==> src/rtl/frame_stream_ctrl.sv <==
// Frame streaming sequencer: source RAM -> prefetch FIFO -> pixel core (or bypass) -> destination RAM.
// Frame length, mode and counters are latched on start; the frame length is clamped to DEPTH.
module frame_stream_ctrl #(
   parameter int DW     = 8,
   parameter int DEPTH  = 76800,
   parameter int AW     = 17,
   parameter int FIFO_D = 4
) (
   input  logic          clk_i,
   input  logic          rst_i,
   input  logic          start_i,
   input  logic          bypass_i,
   input  logic [AW-1:0] frame_len_i,
   input  logic          abort_i,
   output logic          src_en_o,
   output logic [AW-1:0] src_addr_o,
   input  logic [DW-1:0] src_data_i,
   output logic          core_valid_o,
   output logic [DW-1:0] core_data_o,
   input  logic          core_ready_i,
   input  logic          res_valid_i,
   input  logic [DW-1:0] res_data_i,
   output logic          res_ready_o,
   output logic          dst_en_o,
   output logic          dst_we_o,
   output logic [AW-1:0] dst_addr_o,
   output logic [DW-1:0] dst_data_o,
   output logic          busy_o,
   output logic          done_o,
   output logic [AW-1:0] wr_count_o
);
   localparam int CW = AW + 1;
   localparam int PW = $clog2(FIFO_D);
   localparam int OW = $clog2(FIFO_D + 1);
   localparam int LW = OW + 1;

   typedef enum logic [1:0] {IDLE, RUN, DONE} state_e;

   state_e          state_q, state_d;
   logic [CW-1:0]   len_q, len_d;
   logic [CW-1:0]   rdCount_q, rdCount_d;
   logic [CW-1:0]   wrCount_q, wrCount_d;
   logic            bypass_q, bypass_d;
   logic            inflight_q, inflight_d;
   logic [DW-1:0]   fifoMem_q [FIFO_D];
   logic [PW-1:0]   wptr_q, rptr_q;
   logic [OW-1:0]   occ_q;

   logic            run, fifoValid, coreValid, resReady;
   logic            push, pop, rdEn, wrEn;
   logic [DW-1:0]   head, wrData;
   logic [LW-1:0]   level;
   logic [CW-1:0]   startLen;

   function automatic logic [PW-1:0] nextPtr(input logic [PW-1:0] p);
      return (p == PW'(FIFO_D - 1)) ? '0 : p + 1'b1;
   endfunction

   // Datapath steering; a read is only issued if its data is guaranteed a FIFO slot on arrival.
   always_comb begin
      run       = (state_q == RUN);
      fifoValid = (occ_q != '0);
      head      = fifoMem_q[rptr_q];
      coreValid = run && !bypass_q && fifoValid;
      resReady  = run && !bypass_q && (wrCount_q < len_q);
      if (bypass_q) begin
         pop    = run && fifoValid && (wrCount_q < len_q);
         wrEn   = pop;
         wrData = head;
      end else begin
         pop    = coreValid && core_ready_i;
         wrEn   = res_valid_i && resReady;
         wrData = res_data_i;
      end
      level = LW'(occ_q) - LW'(pop) + LW'(inflight_q);
      rdEn  = run && (rdCount_q < len_q) && (level < LW'(FIFO_D));
      push  = run && inflight_q && !abort_i;
   end

   // Next state uses the post-write count so done_o lands the cycle after the final write.
   always_comb begin
      state_d    = state_q;
      len_d      = len_q;
      bypass_d   = bypass_q;
      rdCount_d  = rdCount_q;
      wrCount_d  = wrCount_q;
      inflight_d = rdEn && !abort_i;
      startLen   = (CW'(frame_len_i) > CW'(DEPTH)) ? CW'(DEPTH) : CW'(frame_len_i);
      case (state_q)
         IDLE: begin
            if (start_i) begin
               len_d     = startLen;
               bypass_d  = bypass_i;
               rdCount_d = '0;
               wrCount_d = '0;
               state_d   = (startLen == '0) ? DONE : RUN;
            end
         end
         RUN: begin
            rdCount_d = rdCount_q + CW'(rdEn);
            wrCount_d = wrCount_q + CW'(wrEn);
            if (abort_i) begin
               state_d = IDLE;
            end else if (wrCount_d == len_q) begin
               state_d = DONE;
            end
         end
         DONE:    state_d = IDLE;
         default: state_d = IDLE;
      endcase
   end

   always_ff @(posedge clk_i or posedge rst_i) begin
      if (rst_i) begin
         state_q    <= IDLE;
         len_q      <= '0;
         bypass_q   <= 1'b0;
         rdCount_q  <= '0;
         wrCount_q  <= '0;
         inflight_q <= 1'b0;
      end else begin
         state_q    <= state_d;
         len_q      <= len_d;
         bypass_q   <= bypass_d;
         rdCount_q  <= rdCount_d;
         wrCount_q  <= wrCount_d;
         inflight_q <= inflight_d;
      end
   end

   // Prefetch FIFO; an abort flushes it so stale pixels never leak into the next frame.
   always_ff @(posedge clk_i or posedge rst_i) begin
      if (rst_i) begin
         wptr_q <= '0;
         rptr_q <= '0;
         occ_q  <= '0;
         for (int i = 0; i < FIFO_D; i++) begin
            fifoMem_q[i] <= '0;
         end
      end else if (run && abort_i) begin
         wptr_q <= '0;
         rptr_q <= '0;
         occ_q  <= '0;
      end else begin
         if (push) begin
            fifoMem_q[wptr_q] <= src_data_i;
            wptr_q            <= nextPtr(wptr_q);
         end
         if (pop) begin
            rptr_q <= nextPtr(rptr_q);
         end
         occ_q <= occ_q + OW'(push) - OW'(pop);
      end
   end

   assign src_en_o     = rdEn;
   assign src_addr_o   = rdCount_q[AW-1:0];
   assign core_valid_o = coreValid;
   assign core_data_o  = coreValid ? head : '0;
   assign res_ready_o  = resReady;
   assign dst_en_o     = wrEn;
   assign dst_we_o     = wrEn;
   assign dst_addr_o   = wrCount_q[AW-1:0];
   assign dst_data_o   = wrEn ? wrData : '0;
   assign busy_o       = run;
   assign done_o       = (state_q == DONE);
   assign wr_count_o   = wrCount_q[AW-1:0];

endmodule

==> config.mk <==
export PLATFORM = ihp-sg13g2
export DESIGN_NAME = frame_stream_ctrl
export DESIGN_NICKNAME = d
export VERILOG_FILES = /design/src/rtl/frame_stream_ctrl.sv
export SDC_FILE = /design/constraint.sdc
export NUM_CORES = 1
export LEC_CHECK = 0
export BUFFER_PORTS_ARGS = -buffer_cell sg13g2_buf_2
export CORE_UTILIZATION = 45
export CTS_CLUSTER_DIAMETER = 100
export CTS_CLUSTER_SIZE = 4
export DETAILED_ROUTE_END_ITERATION = 10
export PLACE_DENSITY = 0.75
export SLEW_MARGIN = 10
export SYNTH_ARGS = -nofsm -noshare
export SYNTH_HDL_FRONTEND = slang
export SYNTH_SLANG_ARGS = --single-unit
export TNS_END_PERCENT = 50
==> constraint.sdc <==
create_clock -name clk_i -period 1.8 [get_ports clk_i]
set_input_delay 0.09 -clock clk_i [delete_from_list [all_inputs] [get_ports clk_i]]
set_output_delay 0.09 -clock clk_i [all_outputs]
set_load 0.01 [all_outputs]
==> impl.org <==
** Outcome
- Run status :: complete, but fails checks
- The final reports fail on fanout limit, setup timing.

** Die
- Starting Density :: between 40% and 50%
- Top Ports :: around 110
- Number of core rows :: between 40 and 50
- Height of the die :: ~190 um
- The flow inserted 0 tap cells.
- From left edge to right edge, the die measures between 150 and 200 um.
- Floorplan core area :: 24500 um2
- The die covers 37600 um2.

** Global routing
- Number of global-route vias before repair :: between 6000 and 7000
- For this run, the total global-route usage over all layers was measured as a little under a tenth.
- Global routing finished with a remaining overflow of 0.
- The first global-routing pass estimated between 30000 and 40000 um of wire.
- Entering global routing, the biggest net connects 17 pins.
- The number of antenna violations at the first check in global routing came to 0.

** Route
- First DRT Iteration DRCs :: roughly 420
- In this run the top signal layer used is Metal5.
- After detailed routing, the average wire length per cell comes to 26.6 um.
- Detailed routing inserted a total of approximately 6000 vias.
- The final layout contains routed wiring with a total length of 26300 um.
- Routed wl Metal3 :: 11500 um
- In this run the remaining antenna-violating nets after routing total 0.
- In the detailed route, the total length drawn on Metal4 is roughly 1200 um.
- Vias per Instance :: 6.10
- After detailed routing, the number of remaining DRC violations is 0.
- Number of detailed-route iterations in the first pass :: 5
- Metal2 wire length :: 13600 um

** Job
- The tool flagged a number of max-cap violations equal to 0.

** Synth
- Sequential cells were found to cover roughly 41% of the synthesized design area.
- Cell Area, Synth :: ~11000 um2
- Summing the areas of all compound-gate instances in the mapped netlist gives 12.6% of the synthesized area.
- Synthesis handed over a netlist of roughly 740 instances.
- Simple-gate portion of the synthesized area :: between 20% and 30%
- Synthesized area per cell :: roughly 15 um2
- By area, the combinational part of the netlist is dominated by simple AND/OR/NAND/NOR gates.
- The netlist uses 37 different library cells.
- After Yosys synthesis, XOR and XNOR cells account for ~1.9% of the synthesized area.
- Yosys warnings :: 1
- After synthesis the netlist holds a flip-flop and latch count of between 90 and 100.
- In the synthesized netlist, mux cells make up about 10% of the area.
- Post-Syn Nets :: ~780

** Timing
- Tightest slew margin relative to the limit :: between 70 and 80%
- The number of max-fanout violations in the final report was 1.
- At the pin with the least slew margin, the transition time is ~0.57 ns.
- The number of hold-slack violations in the final timing report was 0.
- Slew Limit Fails :: 0
- Maximum clock skew at final layout :: just under 0.009 ns
- Setup violations remaining at the end of the flow were counted as 33.
- Fin worst setup slack :: -0.154 ns
- Dividing the final minimum period by the clock period gives 109%.
- Maximum achievable frequency :: between 0.5 and 0.6 GHz
- Setup repair after global routing could not meet its margin everywhere.
- Minimum clock period after layout :: roughly 2 ns
- Worst slack on hold paths :: 0.0328 ns

** Setup path
- The critical path is of the flip-flop to flip-flop type.
- STA puts the critical path data arrival time at 2.14 ns.
- Worst Path Required :: 1.98 ns
- Critical-path maximum fanout :: 6
- The worst setup path is launched from a flip-flop.
- The worst setup path is captured at a flip-flop.

** Cells and area
- Registers take around 4700 um2.
- 0 antenna diodes ended up in the layout.
- The final layout contains between 1000 and 1500 nets.
- Area growth from synthesis to layout :: 28.4%
- The finished layout holds roughly 990 standard cells, fillers aside.
- Multi-input gate area :: between 5000 and 6000 um2
- After filler insertion, the fill cell instance count of the layout stands at approximately 1300.
- Cells with a size suffix above 1 make up approximately 23% of the layout.

** Place
- Buffers placed on the I/O ports in this run total 113.
- At the end of routability-driven placement, the weighted congestion stood at 0.522.
- Detailed placement finished with a half-perimeter wire length of around 20000 um.
- Including well taps, the total number of placed cells is between 900 and 1000.

** Power and ir drop
- In this run the static leakage power is approximately 0.73 uW.
- Power density cells :: between 600 and 700 nW/um2
- Worst vdd rail ir drop :: roughly 11 mV

** Clock network
- Counting every sink on the clock net gives 96.
- TritonCTS clock tree :: done
- Number of clock buffers inserted by TritonCTS :: 17
- Clock tree synthesis selected as its root buffer the cell sg13g2_buf_8.
- The clock passes through at most 2 buffers.
- Clock edge transition at the registers on the reported setup and hold paths :: around 0.030 ns
- Clock latency on the worst-skew pair :: 0.30 ns
- In this run the number of H-tree levels came out at 4.

** Hold path
- In this run the worst hold path is classified as input pin to flip-flop.
critical path, cell delays in order (launching register included):
cell and delay (ns):
sg13g2_dfrbpq_2 0.20, sg13g2_xnor2_1 0.10, sg13g2_nand3_1 0.18, sg13g2_nor4_2 0.17
sg13g2_and4_1 0.20, sg13g2_buf_2 0.11, sg13g2_a21oi_2 0.11, sg13g2_buf_1 0.10
sg13g2_nand3_1 0.06, sg13g2_o21ai_1 0.07, sg13g2_or4_1 0.22, sg13g2_nor4_2 0.18
sg13g2_a21o_1 0.14
final timing paths:
check,startpoint,end,slack [ns],cells past startpoint
max,len_q[15],state_q[1],-0.15,12
min,frame_len_i[16],len_q[16],0.03,2
max in group asynchronous,rst_i,fifoMem_q[17],1.13,5
min in group asynchronous,rst_i,fifoMem_q[9],0.20,3
max reg2reg,len_q[15],state_q[1],-0.15,12
min reg2reg,rdCount_q[17],rdCount_q[17],0.28,1
metrics by stage:
step	instance area, um2	utilization, %	total power (uW)	setup WS (ns)	TNS (ns)
4_1_cts	14200	57.9	9820	-0.0737	-0.434
3_5_place_dp	12800	52.0	7540	-0.218	-2.16
3_3_place_gp	12800	52.0	7480	-0.170	-1.33
2_1_floorplan	11400	-	6400	0.0353	0
6_report	14600	59.4	10200	-0.154	-2.50
5_1_grt	14600	59.4	10700	-0.303	-7.45
flip-flops by register name, summed over array words and instances (netlist names):
signal,cells
fifoMem_q,32
state_q,2
occ_q,3
bypass_q,1
len_q,17
rdCount_q,18
wptr_q,2
wrCount_q,18
rptr_q,2
inflight_q,1
cells in the mapped netlist (all sizes together):
master / number / area, um2
nor2: 42 / 305
mux4: 9 / 343
a21o: 7 / 88.9
nand2b: 35 / 318
and2: 28 / 254
nand3b: 7 / 88.9
inv: 36 / 200
mux2: 45 / 816
xnor2: 9 / 131
dfrbpq: 96 / 4700
buf: 109 / 924
or3: 4 / 50.8
xor2: 6 / 87.1
nand4: 6 / 65.3
a21oi: 49 / 455
nand3: 25 / 227
and4: 7 / 102
and3: 13 / 165
a221oi: 9 / 131
nor2b: 47 / 430
nor3: 21 / 212
a22oi: 28 / 304
or4: 5 / 72.6
nor4: 15 / 174
nand2: 29 / 214
o21ai: 50 / 454
or2: 5 / 45.4
placed cells by master (no fill, tap or decap), drive strengths merged, types with 25 or more instances in the layout:
| cell type | count |
|---|---|
| o21ai | 50 |
| dfrbpq | 96 |
| a22oi | 28 |
| a21oi | 49 |
| buf | 329 |
| nor2b | 47 |
| mux2 | 45 |
| dlygate4sd3 | 26 |
| nor2 | 42 |
| inv | 36 |
| nand2 | 29 |
| and2 | 28 |
| nand2b | 35 |
| nand3 | 25 |
power breakdown:
group	switching, uW	total, uW	internal, uW
clock	644	1970	1330
combinational	1990	4100	2100
sequential	334	4090	3760
metal layers:
metal / vias to the layer above / GRT usage, %
Metal1: 3100 / -
Metal2: 2755 / 22.8
Metal3: 171 / 14.8
Metal4: 5 / 0.225
Metal5: - / 0
cell type report:
class | count | area share [%]
clock buffer | 17 | 5.14
inverter | 36 | 1.38
multi-input combinational | 501 | 38.9
sequential | 96 | 32.3
timing repair buffer | 338 | 22.2
timing repair:
action | 4_1_cts | 5_1_grt
setup endpoints to repair | 30 | 56
hold endpoints to repair | 49 | 0
pin swaps | 28 | 37
gates cloned | 0 | 0
gates resized for setup | 30 | 52
hold buffers | 26 | 0
setup buffers | 17 | 11
cells by family after synthesis:
group / count (synthesis)
xor+xnor: 15
compound gates: 143
mux: 54
buf+inv: 145
flops: 96
simple gates: 289
(Power assumes the default switching activity.)
